--- config.mk ---
export PLATFORM = ihp-sg13g2
export DESIGN_NAME = wallace_mac_acc
export DESIGN_NICKNAME = d
export VERILOG_FILES = /design/src/rtl/wallace_mac_acc.sv
export SDC_FILE = /design/constraint.sdc
export NUM_CORES = 1
export LEC_CHECK = 0
export BUFFER_PORTS_ARGS = -buffer_cell sg13g2_buf_2
export CAP_MARGIN = 20
export CORE_MARGIN = 24
export CORE_UTILIZATION = 35
export CTS_CLUSTER_DIAMETER = 30
export DETAILED_ROUTE_END_ITERATION = 16
export HOLD_SLACK_MARGIN = 0.15
export SYNTH_ARGS = -nofsm -noshare
export SYNTH_HDL_FRONTEND = slang
export SYNTH_SLANG_ARGS = --single-unit
--- constraint.sdc ---
create_clock -name clk -period 2.2 [get_ports clk]
set_input_delay 0.11 -clock clk [delete_from_list [all_inputs] [get_ports clk]]
set_output_delay 0.11 -clock clk [all_outputs]
set_load 0.02 [all_outputs]
--- src/rtl/wallace_mac_acc.sv ---
// Frame accumulator behind the 4x4 multiplier stage.
// Sums unsigned products with saturation and presents each completed frame.
module wallace_mac_acc #(
  parameter int ACC_W     = 16,
  parameter int MAX_TERMS = 16
) (
  input  logic             clk,
  input  logic             rst_n,
  input  logic             clr,
  input  logic [7:0]       prod,
  input  logic             in_valid,
  input  logic             in_last,
  output logic             in_ready,
  output logic [ACC_W-1:0] acc_out,
  output logic [7:0]       term_cnt,
  output logic             ovf,
  output logic             out_valid,
  input  logic             out_ready
);

  typedef enum logic {ACC, HOLD} state_t;

  localparam logic [7:0] MAX_CNT = 8'(MAX_TERMS);

  state_t           state;
  logic [ACC_W:0]   sum;
  logic [7:0]       cnt_next;
  logic             in_hs;
  logic             out_hs;

  // One spare bit on the sum exposes any overflow past the accumulator width.
  assign sum      = {1'b0, acc_out} + {{(ACC_W - 7){1'b0}}, prod};
  assign cnt_next = term_cnt + 8'd1;
  assign in_hs    = in_valid && (state == ACC);
  assign out_hs   = out_ready && (state == HOLD);

  assign in_ready  = (state == ACC);
  assign out_valid = (state == HOLD);

  always_ff @(posedge clk or negedge rst_n) begin
    if (!rst_n) begin
      state    <= ACC;
      acc_out  <= '0;
      term_cnt <= '0;
      ovf      <= 1'b0;
    end else if (clr || out_hs) begin
      state    <= ACC;
      acc_out  <= '0;
      term_cnt <= '0;
      ovf      <= 1'b0;
    end else if (in_hs) begin
      term_cnt <= cnt_next;
      if (sum[ACC_W]) begin
        acc_out <= '1;
        ovf     <= 1'b1;
      end else begin
        acc_out <= sum[ACC_W-1:0];
      end
      if (in_last || (cnt_next == MAX_CNT)) begin
        state <= HOLD;
      end
    end
  end

endmodule

* Yosys cells after proc, flatten, opt, wreduce, memory -nomap -nowiden
Cells that the tools add are included.
Operators by class: add/subtract/negate cells 2, bitwise logic cells 1, reductions and logical operators 9, eq/ne operators 1, muxes and demuxes 11
Operators with widths (count):
- $mux 16 | 3
- $add 16x8->17 | 1
- $mux 8 | 2
- $add 8x1->8 const B | 1
- $eq 8x5->1 const B | 1
- $mux 1 | 6
- $reduce_bool 2->1 | 3
- $reduce_and 2->1 | 2
- $logic_and 1x1->1 | 2
- $logic_or 1x1->1 | 2
- $not 1->1 | 1
Word-level totals: register bits 26, input port bits 14, word-level logic and storage cells 28

* Longest topological paths before layout
Gate-level depths: netlist of run 1.
depth after elaboration 6, mapped depth 7, depth with buffers taken out 7

* Worst setup path after synthesis of run 1
Ideal clock, no wire load.
path kind register -> register, from register acc_out[1], to register acc_out[13], setup time 0.117 ns, path slack 0.904 ns, arrival 1.178 ns, stages on the path, launching flop included 8, cells stage by stage dfrbpq_1 -> a22oi_1 -> o21ai_1 -> a21o_1 -> a21o_2 -> o21ai_1 -> mux2_1 -> and2_1
Between the ends: cells in the longest elaborated chain, start to end 4
Ends and longest elaborated chain:
- start: declaration | RTL line 14 | output logic [ACC_W-1:0] acc_out,
- start signal: assignment | RTL line 57 | acc_out <= sum[ACC_W-1:0];
- $add 16x8->17 | RTL line 32 | assign sum = {1'b0, acc_out} + {{(ACC_W - 7){1'b0}}, prod};
- $mux 16 | RTL line 53 | if (sum[ACC_W]) begin
- $mux 16 | RTL line 51 | end else if (in_hs) begin
- $mux 16 | RTL line 46 | end else if (clr || out_hs) begin
No other way between the ends. The select of a mux whose other input is x is not followed. A chain may end at the register's enable or synchronous reset.

* Worst setup path in the final report of run 1
from input in_valid, to register acc_out[8]
Between the ends: cells in the longest elaborated chain, start to end 2
Ends and longest elaborated chain:
- start: declaration | RTL line 11 | input logic in_valid,
- $logic_and 1x1->1 | RTL line 34 | assign in_hs = in_valid && (state == ACC);
- $reduce_bool 2->1 (no source line)
No other way between the ends.

==> results of run 1 <==
## metrics by stage
| step | util | worst slack, ns | instance area, sq um |
|---|---|---|---|
| floorplan | - | 0.904 | 2980 |
| global placement | 0.422 | 0.801 | 3380 |
| detailed placement | 0.422 | 0.754 | 3380 |
| CTS | 0.437 | 0.712 | 3500 |
| global route | 0.437 | 0.556 | 3500 |
| finish | 0.437 | 0.718 | 3500 |
## registers in the layout, indices dropped and copies added, names as in the netlist
signal     count
out_valid      1
acc_out       16
ovf            1
term_cnt       8
## layout make-up
| class | instances | area (sq um) |
|---|---|---|
| repair buffers | 51 | 461 |
| inverters | 13 | 70.8 |
| clock buffers | 5 | 72.6 |
| flip-flops and latches | 26 | 1270 |
| multi-input cells | 162 | 1610 |
| fillers | 518 | 4510 |
| clock inverters | 2 | 10.9 |
## what timing repair did
item | in CTS | in global routing
hold endpoints to repair | 1 | 0
gates resized for setup | 0 | 0
hold buffers | 2 | 0
## power by group
part	total (mW)	internal [mW]	switching, mW
combinational	0.140	0.0530	0.0872
sequential	0.682	0.662	0.0196
clock	0.193	0.0869	0.106
## routing by layer
metal,vias up,GRT usage,wire [um]
Metal1,849,-,-
Metal2,687,0.118,3730
Metal3,10,0.0643,2560
Metal4,0,0,47
Metal5,-,0,0
## cell usage in the layout, fill, tap and decap left out, drive strengths merged
cell	synthesis	final
buf	4	54
a21o	6	6
xor2	9	9
or2	1	1
or4	1	1
a221oi	4	4
nor2b	4	4
xnor2	5	5
o21ai	28	28
nand2	16	16
nand4	6	6
mux2	1	1
dfrbpq	26	26
a21oi	19	19
a22oi	4	4
dlygate4sd3	0	2
nand3	11	11
nand3b	2	2
nor4	1	1
inv	13	15
nor3	7	7
and2	5	5
or3	1	1
nand2b	3	3
nor2	26	26
and3	2	2
## cells in the mapped netlist, types with 2 or more instances
cell type | n | share of area
sg13g2_a21o_1 | 4 | 0.017
sg13g2_a21o_2 | 2 | 0.0097
sg13g2_a21oi_1 | 14 | 0.043
sg13g2_a21oi_2 | 5 | 0.024
sg13g2_a221oi_1 | 4 | 0.019
sg13g2_a22oi_1 | 4 | 0.015
sg13g2_and2_1 | 5 | 0.015
sg13g2_and3_1 | 2 | 0.0085
sg13g2_buf_1 | 4 | 0.0097
sg13g2_dfrbpq_1 | 26 | 0.43
sg13g2_inv_1 | 13 | 0.024
sg13g2_nand2_1 | 15 | 0.036
sg13g2_nand2b_1 | 3 | 0.0091
sg13g2_nand3_1 | 11 | 0.033
sg13g2_nand3b_1 | 2 | 0.0085
sg13g2_nand4_1 | 6 | 0.022
sg13g2_nor2_1 | 25 | 0.061
sg13g2_nor2b_1 | 4 | 0.012
sg13g2_nor3_1 | 6 | 0.018
sg13g2_o21ai_1 | 28 | 0.085
sg13g2_xnor2_1 | 5 | 0.024
sg13g2_xor2_1 | 9 | 0.044
## final timing paths
path,from,end,depth (start not counted)
max,in_valid,acc_out[8],8
min,rst_n,out_valid,1
max reg2reg,acc_out[1],acc_out[1],8
min reg2reg,ovf,ovf,2
max in group asynchronous,rst_n,acc_out[9],3
min in group clk,prod[0],acc_out[0],3
## kinds of logic (layout without fill, tap and decap cells)
kind of cell / count (synthesis) / after routing
compound gates: 61 / 61
xor+xnor: 14 / 14
buf+inv: 17 / 71
flops: 26 / 26
mux: 1 / 1
simple gates: 86 / 86
## worst max-delay path, cell delays in order
cell	delay (ns)
sg13g2_dlygate4sd3_1	0.35
sg13g2_buf_2	0.08
sg13g2_nor2b_1	0.28
sg13g2_nand2b_1	0.31
sg13g2_buf_1	0.19
sg13g2_nor3_1	0.13
sg13g2_o21ai_1	0.08
sg13g2_nand2b_1	0.04
==> metrics.txt, run 1 <==
number of maximum-capacitance constraint violations 0; final net count roughly 270; Synthesized Nets about 220; GR Overflow Total 0; drt first-iter violations 138; portion of the post-synthesis area used by sequential elements 0.427; detail-routed via count per cell 5.97; number of failing hold endpoints at the final stage 0; number of flip-flops and latches in the synthesized netlist 26; number of library cell types mapped by synthesis 30; most frequently used flop master after synthesis sg13g2_dfrbpq_1; number of warning messages in the yosys log 1; number of sinks driven by the clock tree 26; Peak Freq 675 MHz; critical path type in2reg; synthesis-to-layout area growth 17.3%; 1st-pass router iterations 4; Worst Clk Skew 0.00485 ns; main combinational cell family by area after synthesis simple AND/OR/NAND/NOR gates; mean cell area of the mapped netlist 14.6 sq um; Clk Latency, worst-skew pair 0.20 ns; final estimated routing congestion in global placement 0.502; simple-gate portion of the synthesized area 0.253; final setup fails 0; unrepaired setup endpoints after global routing false; TritonCTS buffer count 5; Site Rows 23; pwr dens 290 mW/mm^2; wire length after detailed routing roughly 6300 um; multiplexer fraction of the synthesized cell area 0.00608; CTS clk-pin slew, worst paths about 0.050 ns; worst slew margin relative to its limit 0.878; effective utilization at floorplan 0.373; number of instances in the placed design 250; share of cells above drive strength 1 0.212; CP startpoint kind input pin; Worst IR Drop VDD 0.00257 V; TritonCTS clock tree done; slew at the pin closest to its max-slew limit 0.305 ns; ant diodes 0; top fanout value on the critical path 7; synthesized instance count 205; path type of the worst min-delay path in2async; setup fix buffers added after clock tree synthesis 0; endpoint arrival time on the critical path 1.57 ns; DRC violation count after routing 0; worst hold margin roughly 0.16 ns; Lkg Pwr between 200 and 300 nW; number of antenna violations at the first check in global routing 0; share of the clock period used by the worst path after layout 0.673; fraction of synthesized cell area in xor and xnor cells 0.0681; number of buffer cells added on primary ports 40; shortest clock period the worst path allows after layout 1.48 ns; Required @ worst endpoint 2.29 ns; flop2flop setup slack about 0.73 ns; detailed-route via count roughly 1,500; post-synthesis compound-gate area fraction 0.213; Routed wire per std cell 24.5 um; half-perimeter wire length after placement 5010 um; wire length of the first global-routing pass between 9000 and 10,000 um; Power, Total 1.02 mW; run status finished clean; max-fanout violation count 0; vias in the first global route 1,545; kind of end point of the critical path flip-flop; H-tree depth 2; core outline area 0.00801 sq mm; number of pins exceeding their max-slew limit in the final report 0; non-filler instance count after layout 259; Post-DRT Antenna Nets 0; height of the die around 140 um; total negative setup slack 0 ns; num ports 41; global routing usage summed across all routing layers 0.0441; clock root buffer sg13g2_buf_4; die area 0.0197 sq mm; die outline width 140 um; Taps Inserted 0; Synth Cell Area 0.00298 sq mm; number of buffers between clock root and the deepest sink 2; pin count of the biggest net entering global routing 9
Power figures use the tool's default switching activity.
==> run 2: changes to the inputs <==
--- a/config.mk
+++ b/config.mk
@@ -5,6 +5,7 @@
 export SDC_FILE = /design/constraint.sdc
 export NUM_CORES = 1
 export LEC_CHECK = 0
+export ABC_AREA = 1
 export BUFFER_PORTS_ARGS = -buffer_cell sg13g2_buf_2
 export CAP_MARGIN = 20
 export CORE_MARGIN = 24
==> constraint.sdc (replaced) <==
create_clock -name clk -period 1.5 [get_ports clk]
set_input_delay 0.075 -clock clk [delete_from_list [all_inputs] [get_ports clk]]
set_output_delay 0.075 -clock clk [all_outputs]
set_load 0.02 [all_outputs]
==> run 2 against run 1 <==
The flow now finishes with violations (setup timing). Total power is 60% higher. Critical endpoint is now acc_out[4]. Clock skew rose by 0.0015 ns. Via count is essentially flat. Clock power up 44%. Largest power group unchanged. Non-clock buffer count up 30. Synthesized cell count down 0.98%. Design area is 1.1% higher. Setup slack lost 0.75 ns.
==> metrics.txt, run 2 <==
global routing usage summed across all routing layers 0.0478 (+0.00374); Sequential Power Share 0.634 (-0.038); switching power of the nets 0.360 mW (+69%); Synth Cell Area 0.00273 sq mm (-8.6%); mean cell area of the mapped netlist 13.4 sq um (-7.7%); slew at the pin closest to its max-slew limit 0.237 ns (-0.0679 ns); number of buffers between clock root and the deepest sink 2 (unchanged); max-fanout violation count 0 (unchanged); end-of-flow core utilization 0.484 (+0.0475); most frequent cells in the layout sg13g2_nand2_1 (47), sg13g2_buf_2 (42), sg13g2_buf_1 (35); pwr dens 459 mW/mm^2 (+58%); CP startpoint kind flip-flop; share of cells above drive strength 1 0.232 (+0.0195); library cell contributing the largest single delay on the critical path sg13g2_dfrbpq_2; number of buffer cells added on primary ports 40 (unchanged); TritonCTS clock tree done; net switching fraction of the power 0.221 (+0.0119); endpoint arrival time on the critical path 1.60 ns (+0.03 ns); effective utilization at floorplan 0.374 (+0.00106); die area 0.0186 sq mm (-5.7%); wire length after detailed routing 6180 um (-2.4%); Synthesized Nets 217 (-0.91%); Clk network pwr share 0.171 (-0.019); clock root buffer sg13g2_buf_4; die outline width 136 um (-2.9%); detailed-route via count 1,545 (-0.065%); number of warning messages in the yosys log 1 (unchanged); run status finished, violations left; GR Overflow Total 0 (unchanged); worst setup slack after layout -0.0352 ns (-0.754 ns); kind of end point of the critical path flip-flop; CP Cell Sequence nor2_2 -> o21ai_1 -> nand2_2 -> nand3_1 -> buf_1 -> buf_1 -> buf_1 -> buf_1 -> buf_1 -> buf_1 -> buf_1 -> buf_1 -> nand2_2 -> xnor2_1 -> nand2_1 -> nand2_1 -> o21ai_1; number of pins exceeding their max-slew limit in the final report 0 (unchanged); Power, Total 1.62 mW (+60%); share of the clock period used by the worst path after layout 1.02; height of the die 136 um (-2.9%); most frequently used flop master after synthesis sg13g2_dfrbpq_1; Post-DRT Antenna Nets 0 (unchanged); synthesized instance count 203 (-0.98%); 1st-pass router iterations 4 (unchanged); top fanout value on the critical path 4 (-3); Required @ worst endpoint 1.56 ns (-0.73 ns); violated checks setup timing; Site Rows 22 (-4.3%); final net count 303 (+11%); combinational share of power 0.195 (+0.057); most used cell along the critical path sg13g2_buf_1; half-perimeter wire length after placement 4630 um (-7.6%); delay contributed by the slowest stage of the critical path 0.21 ns (-0.14 ns); biggest area contributors in the synthesized netlist sg13g2_dfrbpq_1 (47%), sg13g2_nand2_1 (14%), sg13g2_o21ai_1 (7.6%); DRC violation count after routing 0 (unchanged); worst slew margin relative to its limit 0.905 (+0.0271); detail-routed via count per cell 5.35 (-10%); largest registers acc_out x16, term_cnt x8; Commonest cells post-synth sg13g2_nand2_1 (53), sg13g2_inv_1 (31), sg13g2_dfrbpq_1 (26); H-tree depth 2 (unchanged); number of filler instances in the final layout 464 (-10%); Worst IR Drop VDD 0.00769 V (+200%); register containing the most flip-flops in the final layout acc_out; Clk Latency, worst-skew pair 0.20 ns (about the same); number of flip-flops and latches in the synthesized netlist 26 (unchanged); path type of the worst min-delay path in2reg; critical path type reg2reg; max reg flops 16 (unchanged); unrepaired setup endpoints after global routing true; Peak Freq 651 MHz; dominant cell by count in the synthesized netlist sg13g2_nand2_1; Worst Clk Skew 0.00637 ns (+0.00153 ns); ant diodes 0 (unchanged); synthesis-to-layout area growth 29.7%; Taps Inserted 0 (unchanged); TritonCTS buffer count 5 (unchanged); cell internal power dissipation 1.26 mW (+58%); number of sinks driven by the clock tree 26 (unchanged); portion of the post-synthesis area used by sequential elements 0.467 (+0.0400); dpl cell area 0.00318 sq mm (-6.2%); Yosys top cell by area sg13g2_dfrbpq_1; pre-CTS setup slack -0.0536 ns (-0.807 ns); Lkg Pwr 248 nW (-15%); shortest clock period the worst path allows after layout between 1.5 and 2 ns; CTS clk-pin slew, worst paths 0.05 ns (about the same); wire length of the first global-routing pass 9930 um (+0.36%); final setup fails 3 (+3); Routed wire per std cell 21.4 um (-13%); area of all placed cells without fillers 0.00354 sq mm (+1.1%); final estimated routing congestion in global placement 0.471 (-6.2%); number of antenna violations at the first check in global routing 0 (unchanged); num ports 41 (unchanged); drt first-iter violations 99 (-28%); most common cell after layout, fill and taps aside sg13g2_nand2_1; vias in the first global route 1,632 (+5.6%); number of failing hold endpoints at the final stage 0 (unchanged); kind of cell adding the most delay to the critical path buffers and inverters; number of maximum-capacitance constraint violations 0 (unchanged); portion of synthesized cell area occupied by the leading cell type 0.467 (+0.0400); pin count of the biggest net entering global routing 9 (unchanged); core outline area 0.00730 sq mm (-8.8%); buffers and inverters on the worst path 8 (+5); number of library cell types mapped by synthesis 22 (-27%); worst hold margin 0.170 ns (+0.00533 ns)
-- run 2: changes by cell type after synthesis, sizes merged, moves of 4 or more --
cell,previous run,this run
a221oi,4,0
nand4,6,1
a21oi,19,10
inv,13,31
o21ai,28,23
nand2,16,57
nor2,26,15
a21o,6,0
xor2,9,5
-- run 2: power groups by stage --
stage | combinational, mW | clock, mW | sequential (mW)
2_1_floorplan | 0.134 | 0 | 1.07
6_report | 0.316 | 0.278 | 1.03
3_5_place_dp | 0.265 | 0 | 1.04
3_3_place_gp | 0.261 | 0 | 1.04
4_1_cts | 0.309 | 0.288 | 1.03
5_1_grt | 0.357 | 0.317 | 1.03
-- run 2: cell type report --
type,count,area [sq um],share of cell area
Inverter,31,171,0.0482
Clock inverter,2,10.9,0.00308
Timing Repair Buffer,81,699,0.197
Multi-Input combinational cell,144,1310,0.370
Clock buffer,5,72.6,0.0205
Sequential cell,26,1280,0.361
-- run 2: routing by layer --
layer | global-route usage | routed length, um
Metal2 | 0.125 | 3500
Metal3 | 0.0726 | 2610
Metal4 | 0 | 68
Metal5 | 0 | 0
-- run 2: through the flow --
step	setup TNS, ns	cells
6_report	-0.0666	289
3_3_place_gp	0	255
3_5_place_dp	-0.451	255
2_1_floorplan	0	203
4_1_cts	-0.0351	292
5_1_grt	-2.29	289
-- run 2: path summary, 6_finish.rpt --
check                           startpoint  slack, ns     endpoint  cells past startpoint
worst max-delay path            acc_out[1]      -0.04   acc_out[4]                     17
worst min-delay path             out_ready       0.17  term_cnt[2]                      4
worst max register to register  acc_out[1]      -0.04   acc_out[4]                     17
worst min register to register         ovf       0.32          ovf                      2
max in group asynchronous            rst_n       0.74  term_cnt[5]                      3
min in group asynchronous            rst_n       0.46  acc_out[10]                      2
-- run 2: cells by family after synthesis --
kind of cell / Yosys count / synth area share
compound gates: 34 / 0.114
xor+xnor: 10 / 0.0532
buf+inv: 33 / 0.0698
flops: 26 / 0.467
simple gates: 100 / 0.297
-- run 2: timing repair --
item                                    CTS  global route
endpoints found under the setup margin   15            17
pin swaps                                 6             9
hold endpoints to repair                  7             0
resized for setup                         4            12
hold buffers                              3             0
setup buffers                            28             3
-- run 2: tightest hold or removal path: cells and delay by family --
family / cells / cell delay [ns]
AO/OA/AOI/OAI: 3 / 0.20
buffers and inverters: 1 / 0.05
==> run 3: changes to the inputs <==
--- a/config.mk
+++ b/config.mk
@@ -8,7 +8,6 @@
 export ABC_AREA = 1
 export BUFFER_PORTS_ARGS = -buffer_cell sg13g2_buf_2
 export CAP_MARGIN = 20
-export CORE_MARGIN = 24
 export CORE_UTILIZATION = 35
 export CTS_CLUSTER_DIAMETER = 30
 export DETAILED_ROUTE_END_ITERATION = 16
@@ -16,3 +15,4 @@
 export SYNTH_ARGS = -nofsm -noshare
 export SYNTH_HDL_FRONTEND = slang
 export SYNTH_SLANG_ARGS = --single-unit
+export TNS_END_PERCENT = 10
==> constraint.sdc (replaced) <==
create_clock -name clk -period 1.5 [get_ports clk]
set_input_delay 0.075 -clock clk [delete_from_list [all_inputs] [get_ports clk]]
set_output_delay 0.075 -clock clk [all_outputs]
set_load 0.01 [all_outputs]
==> run 3 against run 2 <==
The run now ends clean. Fmax up 2.5%. Design area is 3.7% lower. Die area decreased by 18%. Non-clock buffer count decreased by 13. Flip-flop and latch count stayed put. Global-route usage grew 0.17 points. Critical path depth shrank 3. Setup slack improved by 0.038 ns. Critical endpoint is now acc_out[13]. Largest cell class is now sequential cells.
==> metrics.txt, run 3 (same netlist as run 2, synthesis figures left out) <==
max-fanout violation count 0 (unchanged); max reg flops 16 (unchanged); flop2flop setup slack 0.003 ns (+0.04 ns); number of sinks driven by the clock tree 26 (unchanged); Site Rows 22 (unchanged); combinational share of power 0.166 (-0.029); Metal3 layer wire length in the routed design 2410 um (-7.7%); net switching fraction of the power 0.207 (-0.0149); Metal2 routed wirelength after detailed routing 3090 um (-12%); number of antenna violations at the first check in global routing 0 (unchanged); slew at the pin closest to its max-slew limit 0.229 ns (-0.00871 ns); vias in the first global route 1,472 (-9.8%); number of buffers between clock root and the deepest sink 2 (unchanged); CP startpoint kind flip-flop; final net count 290 (-4.3%); kind of end point of the critical path flip-flop; Peak Freq 668 MHz (+2.5%); 1st-pass router iterations 4 (unchanged); cell internal power dissipation 1.24 mW (-1.6%); final estimated routing congestion in global placement 0.486 (+3.0%); cell depth of the worst hold path 5 (+1); core outline area 0.00730 sq mm (unchanged); number of failing hold endpoints at the final stage 0 (unchanged); path type of the worst min-delay path in2reg; Routed wire per std cell 20.0 um (-6.6%); Critical R2R Launch acc_out[0]; num ports 41 (unchanged); Clk network pwr share 0.178 (+0.007); synthesis-to-layout area growth 24.9%; worst slew margin relative to its limit 0.909 (+0.00347); critical path type reg2reg; Power, Total 1.57 mW (-3.4%); worst setup slack after layout 0.00261 ns (+0.0379 ns); end-of-flow core utilization 0.466 (-0.0179); wire length after detailed routing 5510 um (-11%); hold endpoint ovf; number of pins exceeding their max-slew limit in the final report 0 (unchanged); total negative setup slack 0 ns (+0.0666 ns); Clk Latency, worst-skew pair 0.19 ns (about the same); die outline width 123 um (-9.5%); Metal4 Wirelength 10 um (-85%); number of filler instances in the final layout 474 (+2.2%); detail-routed via count per cell 5.14 (-3.9%); half-perimeter wire length after placement 4260 um (-8.0%); share of the clock period used by the worst path after layout 0.998 (-0.0252); endpoint arrival time on the critical path 1.57 ns (-0.03 ns); switching power of the nets 0.324 mW (-9.9%); Lkg Pwr 255 nW (+2.8%); shortest clock period the worst path allows after layout 1.50 ns (-0.0379 ns); startpoint of the worst hold path in_valid; number of maximum-capacitance constraint violations 0 (unchanged); register containing the most flip-flops in the final layout acc_out; DRC violation count after routing 0 (unchanged); most frequent cells in the layout sg13g2_nand2_1 (52), sg13g2_buf_2 (40), sg13g2_inv_1 (32); CTS clk-pin slew, worst paths 0.05 ns (about the same); clock root buffer sg13g2_buf_4; height of the die 123 um (-9.5%); Reg2Reg Depth 14 (-3); Worst R2R End acc_out[13]; effective utilization at floorplan 0.374 (unchanged); Post-DRT Antenna Nets 0 (unchanged); wire length of the first global-routing pass 8780 um (-12%); number of buffer cells added on primary ports 40 (unchanged); share of cells above drive strength 1 0.207 (-0.0253); run status finished clean; pin count of the biggest net entering global routing 9 (unchanged); die area 0.0152 sq mm (-18%); highest signal layer in the routed design Metal4; GR Overflow Total 0 (unchanged); global routing usage summed across all routing layers 0.0495 (+0.00165); ant diodes 0 (unchanged); final setup fails 0 (-3); Worst IR Drop VDD 0.00293 V (-62%); top fanout value on the critical path 3 (-1); unrepaired setup endpoints after global routing true; pwr dens 460 mW/mm^2 (+0.30%); most common cell after layout, fill and taps aside sg13g2_nand2_1; Taps Inserted 0 (unchanged); detailed-route via count 1,418 (-8.2%); H-tree depth 2 (unchanged); drt first-iter violations 62 (-37%); Worst Clk Skew 0.00381 ns (-0.00256 ns); TritonCTS buffer count 5 (unchanged); Required @ worst endpoint 1.57 ns (about the same); pre-CTS setup slack -0.0273 ns (+0.0262 ns); Sequential Power Share 0.656 (+0.022); TritonCTS clock tree done; largest registers acc_out x16, term_cnt x8
## run 3: worst max path at each step
stage / cells after the start / from / slack, ns / end
finish: 14 / acc_out[0] / 0.003 / acc_out[13]
global route: 14 / acc_out[0] / -0.16 / acc_out[13]
CTS: 15 / acc_out[1] / 0.002 / acc_out[0]
detailed placement: 15 / acc_out[1] / -0.03 / acc_out[0]
global placement: 14 / acc_out[1] / 0.01 / acc_out[1]
floorplan: 15 / acc_out[0] / 0.03 / acc_out[0]
## run 3: critical path: stages, from the launching register on
cell	delay, ns
sg13g2_dfrbpq_2	0.19
sg13g2_nand2_2	0.05
sg13g2_o21ai_1	0.14
sg13g2_nand2_2	0.08
sg13g2_nand3_1	0.06
sg13g2_nand3_1	0.10
sg13g2_nand2_1	0.07
sg13g2_nand3_1	0.10
sg13g2_nand2_2	0.07
sg13g2_buf_1	0.09
sg13g2_nand3_1	0.13
sg13g2_buf_1	0.12
sg13g2_a21oi_1	0.07
sg13g2_nand2_1	0.06
sg13g2_o21ai_1	0.04
## run 3: metal layers
metal	GRT usage	vias to the layer above
Metal4	0	0
Metal2	0.126	600
Metal3	0.0780	4
Metal5	0	-
Metal1	-	814
## run 3: cell type report
cell class / count / area, sq um / share of cell area
clock buffers: 5 / 72.6 / 0.0213
clock inverters: 2 / 10.9 / 0.00319
inverters: 31 / 171 / 0.0501
multi-input cells: 144 / 1280 / 0.374
flip-flops and latches: 26 / 1280 / 0.375
repair buffers: 68 / 601 / 0.176
## run 3: metrics by stage
step / instance area, sq um / cells / hold slack [ns]
floorplan: 2730 / 203 / 0.172
global placement: 3170 / 255 / 0.302
detailed placement: 3170 / 255 / 0.305
CTS: 3340 / 269 / 0.169
global route: 3410 / 276 / 0.181
finish: 3410 / 276 / 0.169
## run 3: timing repair
action                     in CTS  in global routing
hold buffers                    3                  0
hold endpoints to repair        8                  0
resized for setup               1                  6
setup buffers                   4                  7
setup endpoints to repair      10                 17
pin swaps                       2                  5
## run 3: power by group through the flow
stage / clock network (mW) / registers (mW) / logic, mW
after floorplan: 0 / 1.05 / 0.134
after global placement: 0 / 1.04 / 0.242
after CTS: 0.288 / 1.03 / 0.255
final: 0.280 / 1.03 / 0.260
after detailed placement: 0 / 1.04 / 0.243
after global routing: 0.312 / 1.03 / 0.294
